## config.mk

```make
export PLATFORM = ihp-sg13g2
export DESIGN_NAME = count_display_mux_flat
export DESIGN_NICKNAME = d
export VERILOG_FILES = /design/src/rtl/count_display_pkg.sv /design/src/rtl/count_display_mux_if.sv /design/src/rtl/count_display_mux_hex_to_seg.sv /design/src/rtl/count_display_mux.sv /design/src/flat_wrapper.sv
export SDC_FILE = /design/constraint.sdc
export NUM_CORES = 1
export LEC_CHECK = 0
export BUFFER_PORTS_ARGS = -buffer_cell sg13g2_buf_2
export CORE_AREA = 30 30 96 99
export CTS_BUF_LIST = sg13g2_buf_8
export CTS_CLUSTER_SIZE = 8
export DETAILED_ROUTE_END_ITERATION = 6
export DIE_AREA = 0 0 126 129
export PLACE_DENSITY = 0.66
export SETUP_SLACK_MARGIN = 0.2
export SKIP_LAST_GASP = 1
export SYNTH_ARGS = -nofsm -noshare
export SYNTH_HDL_FRONTEND = slang
export SYNTH_HIERARCHICAL = 1
export SYNTH_SLANG_ARGS = --single-unit
```

## constraint.sdc

```tcl
create_clock -name Clock -period 2.6 [get_ports Clock]
set_input_delay 0.52 -clock Clock [delete_from_list [all_inputs] [get_ports Clock]]
set_output_delay 0.52 -clock Clock [all_outputs]
set_load 0.02 [all_outputs]
```

## src/rtl/count_display_pkg.sv

```systemverilog
// Shared types and constants for the two-digit count display multiplexer.
package count_display_pkg;

    typedef enum logic {
        SHOW_UP   = 1'b0,
        SHOW_DOWN = 1'b1
    } scan_state_t;

    localparam int              SEG_W     = 7;
    localparam logic [SEG_W-1:0] SEG_BLANK = 7'b0;
    localparam logic [1:0]       DIG_NONE  = 2'b00;
    localparam logic [1:0]       DIG_UP    = 2'b01;
    localparam logic [1:0]       DIG_DOWN  = 2'b10;

endpackage

```

## src/rtl/count_display_mux_if.sv

```systemverilog
// Bundle of count inputs from the counter stage and display outputs toward the pins.
interface count_display_mux_if #(
    parameter int WIDTH = 4
);
    import count_display_pkg::*;

    logic             Enable;
    logic             Swap;
    logic [WIDTH-1:0] UpCount;
    logic [WIDTH-1:0] DownCount;
    logic [SEG_W-1:0] Segments;
    logic [1:0]       DigitSel;
    logic             Match;

    modport master (
        output Enable, Swap, UpCount, DownCount,
        input  Segments, DigitSel, Match
    );

    modport slave (
        input  Enable, Swap, UpCount, DownCount,
        output Segments, DigitSel, Match
    );

endinterface

```

## src/rtl/count_display_mux_hex_to_seg.sv

```systemverilog
// Hex digit to 7-segment pattern, active-high, bit order {g,f,e,d,c,b,a}.
module hex_to_seg
    import count_display_pkg::*;
(
    input  logic [3:0]       hex,
    output logic [SEG_W-1:0] seg
);

    always_comb begin
        seg = SEG_BLANK;
        case (hex)
            4'h0: seg = 7'b0111111;
            4'h1: seg = 7'b0000110;
            4'h2: seg = 7'b1011011;
            4'h3: seg = 7'b1001111;
            4'h4: seg = 7'b1100110;
            4'h5: seg = 7'b1101101;
            4'h6: seg = 7'b1111101;
            4'h7: seg = 7'b0000111;
            4'h8: seg = 7'b1111111;
            4'h9: seg = 7'b1101111;
            4'hA: seg = 7'b1110111;
            4'hB: seg = 7'b1111100;
            4'hC: seg = 7'b0111001;
            4'hD: seg = 7'b1011110;
            4'hE: seg = 7'b1111001;
            4'hF: seg = 7'b1110001;
            default: seg = SEG_BLANK;
        endcase
    end

endmodule

```

## src/rtl/count_display_mux.sv

```systemverilog
// Captures up/down counts and scans them onto a 2-digit common-bus 7-segment display.
// Build option: COUNT_DISPLAY_BLANK_EN blanks a digit whose captured value is zero.
module count_display_mux
    import count_display_pkg::*;
#(
    parameter int WIDTH    = 4,
    parameter int PRESCALE = 4
) (
    input  logic                Clock,
    input  logic                ResetN,
    count_display_mux_if.slave  bus
);

    localparam int              PC_W    = (PRESCALE > 1) ? $clog2(PRESCALE) : 1;
    localparam logic [PC_W-1:0] PRE_MAX = PC_W'(PRESCALE - 1);

    logic [WIDTH-1:0] up_q, up_d;
    logic [WIDTH-1:0] down_q, down_d;
    logic [PC_W-1:0]  pre_cnt_q, pre_cnt_d;
    logic             swap_q, swap_d;
    scan_state_t      state_q, state_d;
    logic [SEG_W-1:0] seg_q, seg_d;
    logic [1:0]       dig_q, dig_d;
    logic             match_q, match_d;

    logic             tick;
    logic             swap_evt;
    logic [WIDTH-1:0] sel_val;
    logic [SEG_W-1:0] seg_dec;

    hex_to_seg u_hex_to_seg (
        .hex (sel_val),
        .seg (seg_dec)
    );

    always_comb begin
        up_d   = up_q;
        down_d = down_q;
        if (bus.Enable) begin
            up_d   = bus.UpCount;
            down_d = bus.DownCount;
        end
    end

    // A direction change restarts the scan on digit 0 and outranks a coincident tick.
    always_comb begin
        tick      = (pre_cnt_q == PRE_MAX);
        swap_evt  = (bus.Swap != swap_q);
        swap_d    = bus.Swap;
        pre_cnt_d = tick ? '0 : pre_cnt_q + PC_W'(1);
        state_d   = state_q;
        if (swap_evt) begin
            pre_cnt_d = '0;
            state_d   = SHOW_UP;
        end else if (tick) begin
            state_d = (state_q == SHOW_UP) ? SHOW_DOWN : SHOW_UP;
        end
    end

    always_comb begin
        sel_val = (state_q == SHOW_UP) ? up_q : down_q;
        dig_d   = (state_q == SHOW_UP) ? DIG_UP : DIG_DOWN;
`ifdef COUNT_DISPLAY_BLANK_EN
        seg_d   = (sel_val == '0) ? SEG_BLANK : seg_dec;
`else
        seg_d   = seg_dec;
`endif
        match_d = (up_q == down_q);
    end

    always_ff @(posedge Clock or negedge ResetN) begin
        if (!ResetN) begin
            up_q      <= '0;
            down_q    <= '0;
            pre_cnt_q <= '0;
            swap_q    <= 1'b0;
            state_q   <= SHOW_UP;
            seg_q     <= SEG_BLANK;
            dig_q     <= DIG_NONE;
            match_q   <= 1'b0;
        end else begin
            up_q      <= up_d;
            down_q    <= down_d;
            pre_cnt_q <= pre_cnt_d;
            swap_q    <= swap_d;
            state_q   <= state_d;
            seg_q     <= seg_d;
            dig_q     <= dig_d;
            match_q   <= match_d;
        end
    end

    assign bus.Segments = seg_q;
    assign bus.DigitSel = dig_q;
    assign bus.Match    = match_q;

endmodule

```

## src/flat_wrapper.sv

```systemverilog
// flat-port wrapper written by rule: the top's interface ports become plain ports
module count_display_mux_flat import count_display_pkg::*;
#(
    parameter int WIDTH    = 4,
    parameter int PRESCALE = 4
)
  (Clock, ResetN, bus_Enable, bus_Swap, bus_UpCount, bus_DownCount, bus_Segments, bus_DigitSel, bus_Match);
  count_display_mux_if #(.WIDTH(WIDTH)) bus_i ();
  input  logic Clock;
  input  logic ResetN;
  input wire logic [$bits(bus_i.Enable)-1:0] bus_Enable;
  input wire logic [$bits(bus_i.Swap)-1:0] bus_Swap;
  input wire logic [$bits(bus_i.UpCount)-1:0] bus_UpCount;
  input wire logic [$bits(bus_i.DownCount)-1:0] bus_DownCount;
  output wire logic [$bits(bus_i.Segments)-1:0] bus_Segments;
  output wire logic [$bits(bus_i.DigitSel)-1:0] bus_DigitSel;
  output wire logic [$bits(bus_i.Match)-1:0] bus_Match;
  assign bus_i.Enable = bus_Enable;
  assign bus_i.Swap = bus_Swap;
  assign bus_i.UpCount = bus_UpCount;
  assign bus_i.DownCount = bus_DownCount;
  assign bus_Segments = bus_i.Segments;
  assign bus_DigitSel = bus_i.DigitSel;
  assign bus_Match = bus_i.Match;
  count_display_mux #(.WIDTH(WIDTH), .PRESCALE(PRESCALE)) u_core (.Clock(Clock), .ResetN(ResetN), .bus(bus_i));
endmodule
```

==> results of run 1 <==
sequential cells by signal (all words and copies together), names as in the netlist:
register / count
u_core/up_q: 4
u_core/state_q: 1
u_core/bus.Segments: 7
u_core/bus.Match: 1
u_core/down_q: 4
u_core/pre_cnt_q: 2
u_core/bus.DigitSel: 2
u_core/swap_q: 1
cell type report:
cell class	instances	share of cell area [%]
Clock buffer	5	5.56
Sequential cell	22	50.8
Inverter	3	0.770
Timing Repair Buffer	25	10.4
Clock inverter	2	0.513
Multi-Input combinational cell	55	32.0
kinds of logic (layout without fill, tap and decap cells):
group	Yosys count	count (layout)	share of synthesized area, %
and+or+nand+nor	26	26	13.0
DFF	22	22	58.5
muxes	12	12	12.0
AOI/OAI and AO/OA	10	10	6.29
xor gates and xnor gates	7	7	5.51
buffers and inverters	6	35	4.72
cells in the final DEF, fill, tap and decap left out:
cell,count
inv_1,5
o21ai_1,3
or2_1,1
buf_1,4
nand2_1,3
and2_1,1
mux2_1,10
dfrbpq_1,22
a21o_1,1
nor2_2,1
nand2b_1,1
buf_2,21
nor2b_2,1
nor2_1,11
xor2_1,5
xnor2_1,2
nor3_1,2
nor4_2,1
nor2b_1,2
nand2b_2,2
a221oi_1,3
buf_8,5
mux2_2,2
a22oi_1,3
report_power, final:
part           internal [mW]  total, mW  switching [mW]
Combinational         0.0687      0.147          0.0785
Clock                  0.144      0.226          0.0821
Sequential             0.516      0.532          0.0161
Total                  0.728      0.905           0.177
stage by stage:
| stage | hold slack (ps) | total power, mW | cell area [sq um] | std cells |
|---|---|---|---|---|
| after CTS | 285 | 0.917 | 2120 | 112 |
| after global placement | 269 | 0.682 | 1990 | 105 |
| after detailed placement | 276 | 0.685 | 1990 | 105 |
| final | 281 | 0.905 | 2120 | 112 |
| after floorplan | 257 | 0.642 | 1840 | 83 |
| after global routing | 297 | 0.943 | 2120 | 112 |
per-layer routing:
layer | vias to the layer above | routed length, um | global-route usage [%]
Metal2 | 275 | 1490 | 6.35
Metal5 | - | 0 | 0
Metal1 | 362 | - | -
Metal4 | 0 | 8 | 0
Metal3 | 2 | 1350 | 4.53
path summary, 6_finish.rpt:
kind,to,slack [ps],depth (start not counted)
setup / recovery,u_core/bus.Segments[0],1520,5
hold / removal,u_core/pre_cnt_q[0],280,1
setup reg to reg,u_core/bus.Segments[0],1520,5
hold reg to reg,u_core/pre_cnt_q[0],280,1
max in group asynchronous,u_core/bus.Segments[4],1700,2
min in group asynchronous,u_core/swap_q,610,1
critical path, delay by kind of cell, from the launching register on:
| kind | cells | cell delay (ps) |
|---|---|---|
| AND/OR/NAND/NOR | 2 | 230 |
| multiplexers | 1 | 220 |
| buffers and inverters | 1 | 150 |
| flip-flops | 1 | 230 |
| AO/OA/AOI/OAI | 1 | 120 |
==> results_dict.tcl, run 1 <==
set metrics [dict create \
    drv_fanout 0 \
    start_kind "flop" \
    antenna_found_initial 0 \
    cp-end-kind "flop" \
    gp_congestion 0.511 \
    fin_setup_tns_ps 0 \
    register_area_sq_um 1080 \
    worstMarginPinSlew_ps 218 \
    ys_seq_elements 22 \
    final_hold_viol_count 0 \
    finalSetupViolCount 0 \
    synth.area.top_cells "dfrbpq_1 58%, mux2_1 9.8%, nor2_1 4.3%, xor2_1 3.9%, buf_8 3.8%" \
    synth_cell_types 22 \
    yosysTopAreaCellShare_pct 58.5 \
    synth_area_sq_um 1840 \
    status "completed" \
    gr-usage-all-layers_pct 2.67 \
    fin_ws_ps 1520 \
    power_density_nw_per_um2 427 \
    start_util_pct 41.2 \
    hold_path_class "flop to flop" \
    critPathSlowestCell "dfrbpq_1" \
    htreeDepth 2 \
    io_pins 22 \
    ys_seq_area_share_pct 58.5 \
    ys_warn_count 5 \
    slew-limit-headroom_pct 91.3 \
    ant_nets 0 \
    num_rows 18 \
    multiInputGateArea_sq_um 679 \
    cts_sinks 22 \
    syn_avg_cell_area_sq_um 22.2 \
    skew_ps 1.05 \
    num_tap_cells 0 \
    cts_hold_buf 0 \
    r2r-start "u_core/state_q" \
    die_y_um 129 \
    cts-root-buf "buf_8" \
    area_growth_pct 15.1 \
    critPathMaxStageDelay_ps 230 \
    coreArea_sq_um 4470 \
    worstPathRequired_ps 2610 \
    post-cts-setup-buffer-count 0 \
    wl_per_cell_um 25.4 \
    fin_crit_ps 1080 \
    grt_first_pass_wirelength_um 4360 \
    fill_cells 258 \
    slew_viol_final 0 \
    synth_nets 95 \
    startpoint "u_core/state_q" \
    grt_overflow 0 \
    cp.arrival_ps 1080 \
    fin_crit_sh_pct 41.4 \
    vias 639 \
    place_hpwl_um 2200 \
    ys_top_cells_by_count "22 x dfrbpq_1, 11 x nor2_1, 10 x mux2_1" \
    drt_wl_total_um 2850 \
    antenna_cells 0 \
    synth-main-ff-cell "dfrbpq_1" \
    post_cts_resized 0 \
    timing_worst_setup_path_type "flop to flop" \
    timing.fmax_mhz 929 \
    route.detailed.drc 0 \
    port_buffers 21 \
    initialDrtViolationCount 27 \
    first_pass_iters 3 \
    via_per_inst 5.71 \
    cts_buffers 5 \
    min_from "u_core/pre_cnt_q[0]" \
    worstPathCellList "mux2_1 > buf_1 > nor2b_2 > nor2_2 > a221oi_1" \
    drive_above_1_share_pct 29.5 \
    p_leak_nw 160 \
    grt_start_max_net_pins 9 \
    fin_util_pct 47.4 \
    timing.critical_path.fanout_max 6 \
    place_ws_ps 1520 \
    dieWidth_um 126 \
    clkTransAtPathRegs_ps 30 \
    clock_path_buffers 2 \
    die_area_sq_um 16300 \
    clock_latency_ps 140 \
    syn_inst 83 \
    fin_nets 124 \
    ir_worst_vdd_v 0.00178 \
    synth.most_common_cell "dfrbpq_1" \
    maxCapViolCount 0 \
    grt_pass1_vias 676 \
    cts_tree "built" \
    synth_top_area_cell "dfrbpq_1" \
    rsz0062_at_grt "no" \
]
(Power assumes the default switching activity.)
==> run 2: changes to the inputs <==
- clock period: 2.6 -> 1.12 ns (I/O delays scaled with it)
==> results_dict.tcl, run 2 (same netlist as run 1, synthesis figures left out) <==
set metrics [dict create \
    slew_viol_final 0 \
    fin_nets 133 \
    cts_sinks 22 \
    initialDrtViolationCount 39 \
    wl_metal2_um 1580 \
    area_growth_pct 20.9 \
    wl_per_cell_um 25.0 \
    status "completed" \
    die_area_sq_um 16300 \
    dieWidth_um 126 \
    cts-root-buf "buf_8" \
    ant_nets 0 \
    port_buffers 21 \
    skew_ps 1.47 \
    io_pins 22 \
    htreeDepth 2 \
    grt_overflow 0 \
    fin_crit_ps 931 \
    routed-wl-metal3_um 1370 \
    critPathMaxStageDelay_ps 240 \
    vias 686 \
    ir_worst_vdd_v 0.00631 \
    antenna_found_initial 0 \
    grt_pass1_vias 657 \
    place_hpwl_um 2210 \
    gp_congestion 0.514 \
    cts_buffers 5 \
    finalSetupViolCount 0 \
    coreArea_sq_um 4470 \
    final_hold_viol_count 0 \
    drive_above_1_share_pct 33.1 \
    start_kind "flop" \
    cts_tree "built" \
    power_density_nw_per_um2 963 \
    fin_setup_tns_ps 0 \
    gr-usage-all-layers_pct 2.61 \
    num_tap_cells 0 \
    grt_first_pass_wirelength_um 4270 \
    first_pass_iters 4 \
    wl_metal4_um 76 \
    worstMarginPinSlew_ps 214 \
    maxCapViolCount 0 \
    worstPathCellList "mux2_2 > buf_1 > buf_1 > nor2_1 > a22oi_1" \
    timing_worst_setup_path_type "flop to flop" \
    final_common_cell "buf_2" \
    final_cell_mix "22 x buf_2, 21 x dfrbpq_1, 11 x nor2_1" \
    timing.critical_path.fanout_max 6 \
    critPathSlowestCell "mux2_2" \
    clock_latency_ps 140 \
    slew-limit-headroom_pct 91.4 \
    fin_crit_sh_pct 83.1 \
    fill_cells 261 \
    antenna_cells 0 \
    clkTransAtPathRegs_ps 30 \
    via_per_inst 5.67 \
    fin_util_pct 49.8 \
    hold_path_class "primary input to flop" \
    largest_register_ffs 7 \
    route.detailed.drc 0 \
    worstPathRequired_ps 1130 \
    timing.fmax_mhz 1070 \
    num_rows 18 \
    drv_fanout 0 \
    start_util_pct 41.2 \
    clock_path_buffers 2 \
    grt_start_max_net_pins 9 \
    crit_top_cell "buf_1" \
    drt_wl_total_um 3030 \
    top_layer_used "Metal4" \
    rsz0062_at_grt "yes" \
    cts_hold_buf 0 \
    p_leak_nw 155 \
    die_y_um 129 \
    cp.arrival_ps 940 \
    cp-end-kind "flop" \
]
## run 2: cell types whose count changed in the layout (fill, tap and decap cells not counted), sizes merged
cell and change:
buf +9
## run 2: final cells by class
class                   count  area, sq um  area share, %
repair buffers             34          319           14.3
flip-flops and latches     22         1080           48.5
clock buffers               5          118           5.29
multi-input cells          55          684           30.7
inverters                   3         16.3          0.733
clock inverters             2         10.9          0.489
## run 2: final timing paths
| kind | from | endpoint | slack, ps | depth (start not counted) |
|---|---|---|---|---|
| min reg2reg | u_core/pre_cnt_q[0] | u_core/pre_cnt_q[0] | 280 | 1 |
| max reg2reg | u_core/state_q | u_core/bus.Segments[2] | 190 | 5 |
| max in group asynchronous | ResetN | u_core/down_q[3] | 510 | 2 |
| min in group asynchronous | ResetN | u_core/state_q | 330 | 1 |
| min | bus_Swap | u_core/swap_q | 180 | 1 |
| max | u_core/state_q | u_core/bus.Segments[2] | 190 | 5 |
## run 2: what timing repair did
action / 4_1_cts / 5_1_grt
gates resized for setup: 4 / 5
endpoints found under the setup margin: 7 / 6
endpoints found under the hold margin: 0 / 0
setup buffers: 3 / 6
pin swaps: 0 / 3
## run 2: power by group
part           total [mW]  internal [mW]  switching [mW]
Sequential           1.23           1.20          0.0368
Clock               0.522          0.334           0.188
Combinational       0.390          0.194           0.196
Total                2.15           1.73           0.420
## run 2: worst max-delay path: cells and delay by family, from the launching register on
| family | cells | cell delay, ps |
|---|---|---|
| compound gates | 1 | 80 |
| buf+inv | 2 | 180 |
| flops | 1 | 220 |
| mux | 1 | 240 |
| simple gates | 1 | 90 |
## run 2: through the flow
| step | power, mW | setup WS [ps] | cell area, sq um | hold WS [ps] | instances |
|---|---|---|---|---|---|
| global route | 2.23 | 136 | 2230 | 173 | 121 |
| floorplan | 1.49 | 236 | 1840 | 256 | 83 |
| CTS | 2.13 | 192 | 2150 | 175 | 115 |
| global placement | 1.58 | 155 | 1990 | 269 | 105 |
| finish | 2.15 | 189 | 2230 | 184 | 121 |
| detailed placement | 1.59 | 123 | 1990 | 277 | 105 |
## run 2: per-layer routing
metal	vias to the layer above	GRT usage (%)
Metal1	378	-
Metal2	293	6.47
Metal3	15	4.22
Metal4	0	0
Metal5	-	0
==> run 3: changes to the inputs <==
- clock period: 1.12 -> 0.95 ns (I/O delays scaled with it)
==> results_dict.tcl, run 3 (same netlist as run 1, synthesis figures left out) <==
set metrics [dict create \
    gp_congestion 0.512 \
    gr-usage-all-layers_pct 3.05 \
    place_ws_ps -23.5 \
    final_cell_mix "26 x buf_2, 21 x dfrbpq_1, 15 x buf_1" \
    total_power_mw 2.63 \
    cp.arrival_ps 930 \
    hold_path_class "primary input to flop" \
    first_pass_iters 4 \
    drive_above_1_share_pct 42.4 \
    coreArea_sq_um 4470 \
    final_hold_viol_count 0 \
    place_hpwl_um 2360 \
    fill_cells 247 \
    p_leak_nw 148 \
    drv_fanout 0 \
    num_tap_cells 0 \
    fin_hold_ws_ps 147 \
    start_util_pct 41.2 \
    cts_hold_buf 0 \
    rsz0062_at_grt "yes" \
    grt_pass1_vias 740 \
    fin_nets 143 \
    area_growth_pct 28.2 \
    initialDrtViolationCount 84 \
    ant_nets 0 \
    wl_metal2_um 1850 \
    via_per_inst 5.87 \
    maxCapViolCount 0 \
    status "completed" \
    start_kind "flop" \
    final_common_cell "buf_2" \
    top_layer_used "Metal4" \
    dp.cells 105 \
    clkTransAtPathRegs_ps 30 \
    wl_per_cell_um 27.0 \
    routed-wl-metal3_um 1450 \
    wl_metal4_um 262 \
    drt_wl_total_um 3560 \
    power_density_nw_per_um2 1110 \
    ir_worst_vdd_v 0.00573 \
    antenna_found_initial 0 \
    htreeDepth 2 \
    slew-limit-headroom_pct 94.3 \
    dieWidth_um 126 \
    layout.cells.non_filler 132 \
    grt_overflow 0 \
    worstPathRequired_ps 940 \
    cts-root-buf "buf_8" \
    route.detailed.drc 0 \
    fin_crit_sh_pct 99.4 \
    fin_crit_ps 945 \
    cts_tree "built" \
    cts_buffers 5 \
    vias 775 \
    grt_first_pass_wirelength_um 4920 \
    slew_viol_final 0 \
    clock_path_buffers 2 \
    io_pins 22 \
    antenna_cells 0 \
    finalSetupViolCount 0 \
    die_area_sq_um 16300 \
    timing_worst_setup_path_type "flop to flop" \
    fin_setup_tns_ps 0 \
    cp-end-kind "flop" \
    grt_start_max_net_pins 9 \
    fin_ws_ps 5.23 \
    skew_ps 2.22 \
    cts_sinks 22 \
    clock_latency_ps 140 \
    timing.critical_path.fanout_max 6 \
    die_y_um 129 \
    largest_register_ffs 7 \
    num_rows 18 \
    worstMarginPinSlew_ps 143 \
    timing.fmax_mhz 1060 \
    port_buffers 21 \
]
-- run 3: metal layers --
layer	vias to the layer above	GRT usage, %
Metal5	-	0
Metal4	0	0
Metal3	37	4.59
Metal2	339	8.06
Metal1	399	-
-- run 3: path summary, 6_finish.rpt --
check / startpoint / to / slack (ps) / cells after the start
max reg2reg: u_core/state_q / u_core/bus.Segments[6] / 5 / 5
max in group asynchronous: ResetN / u_core/bus.Segments[6] / 450 / 2
min reg2reg: u_core/state_q / u_core/bus.DigitSel[1] / 250 / 0
max: u_core/state_q / u_core/bus.Segments[6] / 5 / 5
min: bus_Swap / u_core/swap_q / 150 / 1
min in group asynchronous: ResetN / u_core/down_q[3] / 290 / 1
-- run 3: layout make-up --
| type | count | area (sq um) | share of cell area [%] |
|---|---|---|---|
| Inverter | 3 | 18.1 | 0.767 |
| Clock buffer | 5 | 118 | 4.99 |
| Clock inverter | 3 | 16.3 | 0.691 |
| Sequential cell | 22 | 1080 | 45.7 |
| Timing Repair Buffer | 44 | 406 | 17.2 |
| Multi-Input combinational cell | 55 | 726 | 30.7 |
-- run 3: per-stage QoR --
stage / area (sq um) / utilization (%)
2_1_floorplan: 1850 / -
3_3_place_gp: 2000 / 44.7
3_5_place_dp: 2000 / 44.7
4_1_cts: 2270 / 50.7
5_1_grt: 2360 / 52.8
6_report: 2360 / 52.8
-- run 3: power by group --
part / switching (mW) / internal (mW)
Combinational: 0.274 / 0.268
Clock: 0.234 / 0.397
Sequential: 0.0434 / 1.41
-- run 3: worst max-delay path, stage by stage, from the launching register on --
cell and delay, ps:
dfrbpq_2 210, mux2_2 180, buf_1 90, buf_1 100, nor2_2 50, a221oi_1 170
-- run 3: timing repair --
action                                  CTS  global route
cloned                                    0             0
endpoints found under the setup margin    7             7
setup buffers                            10             9
pin swaps                                 4             5
gates resized for setup                  10             8
endpoints found under the hold margin     0             0
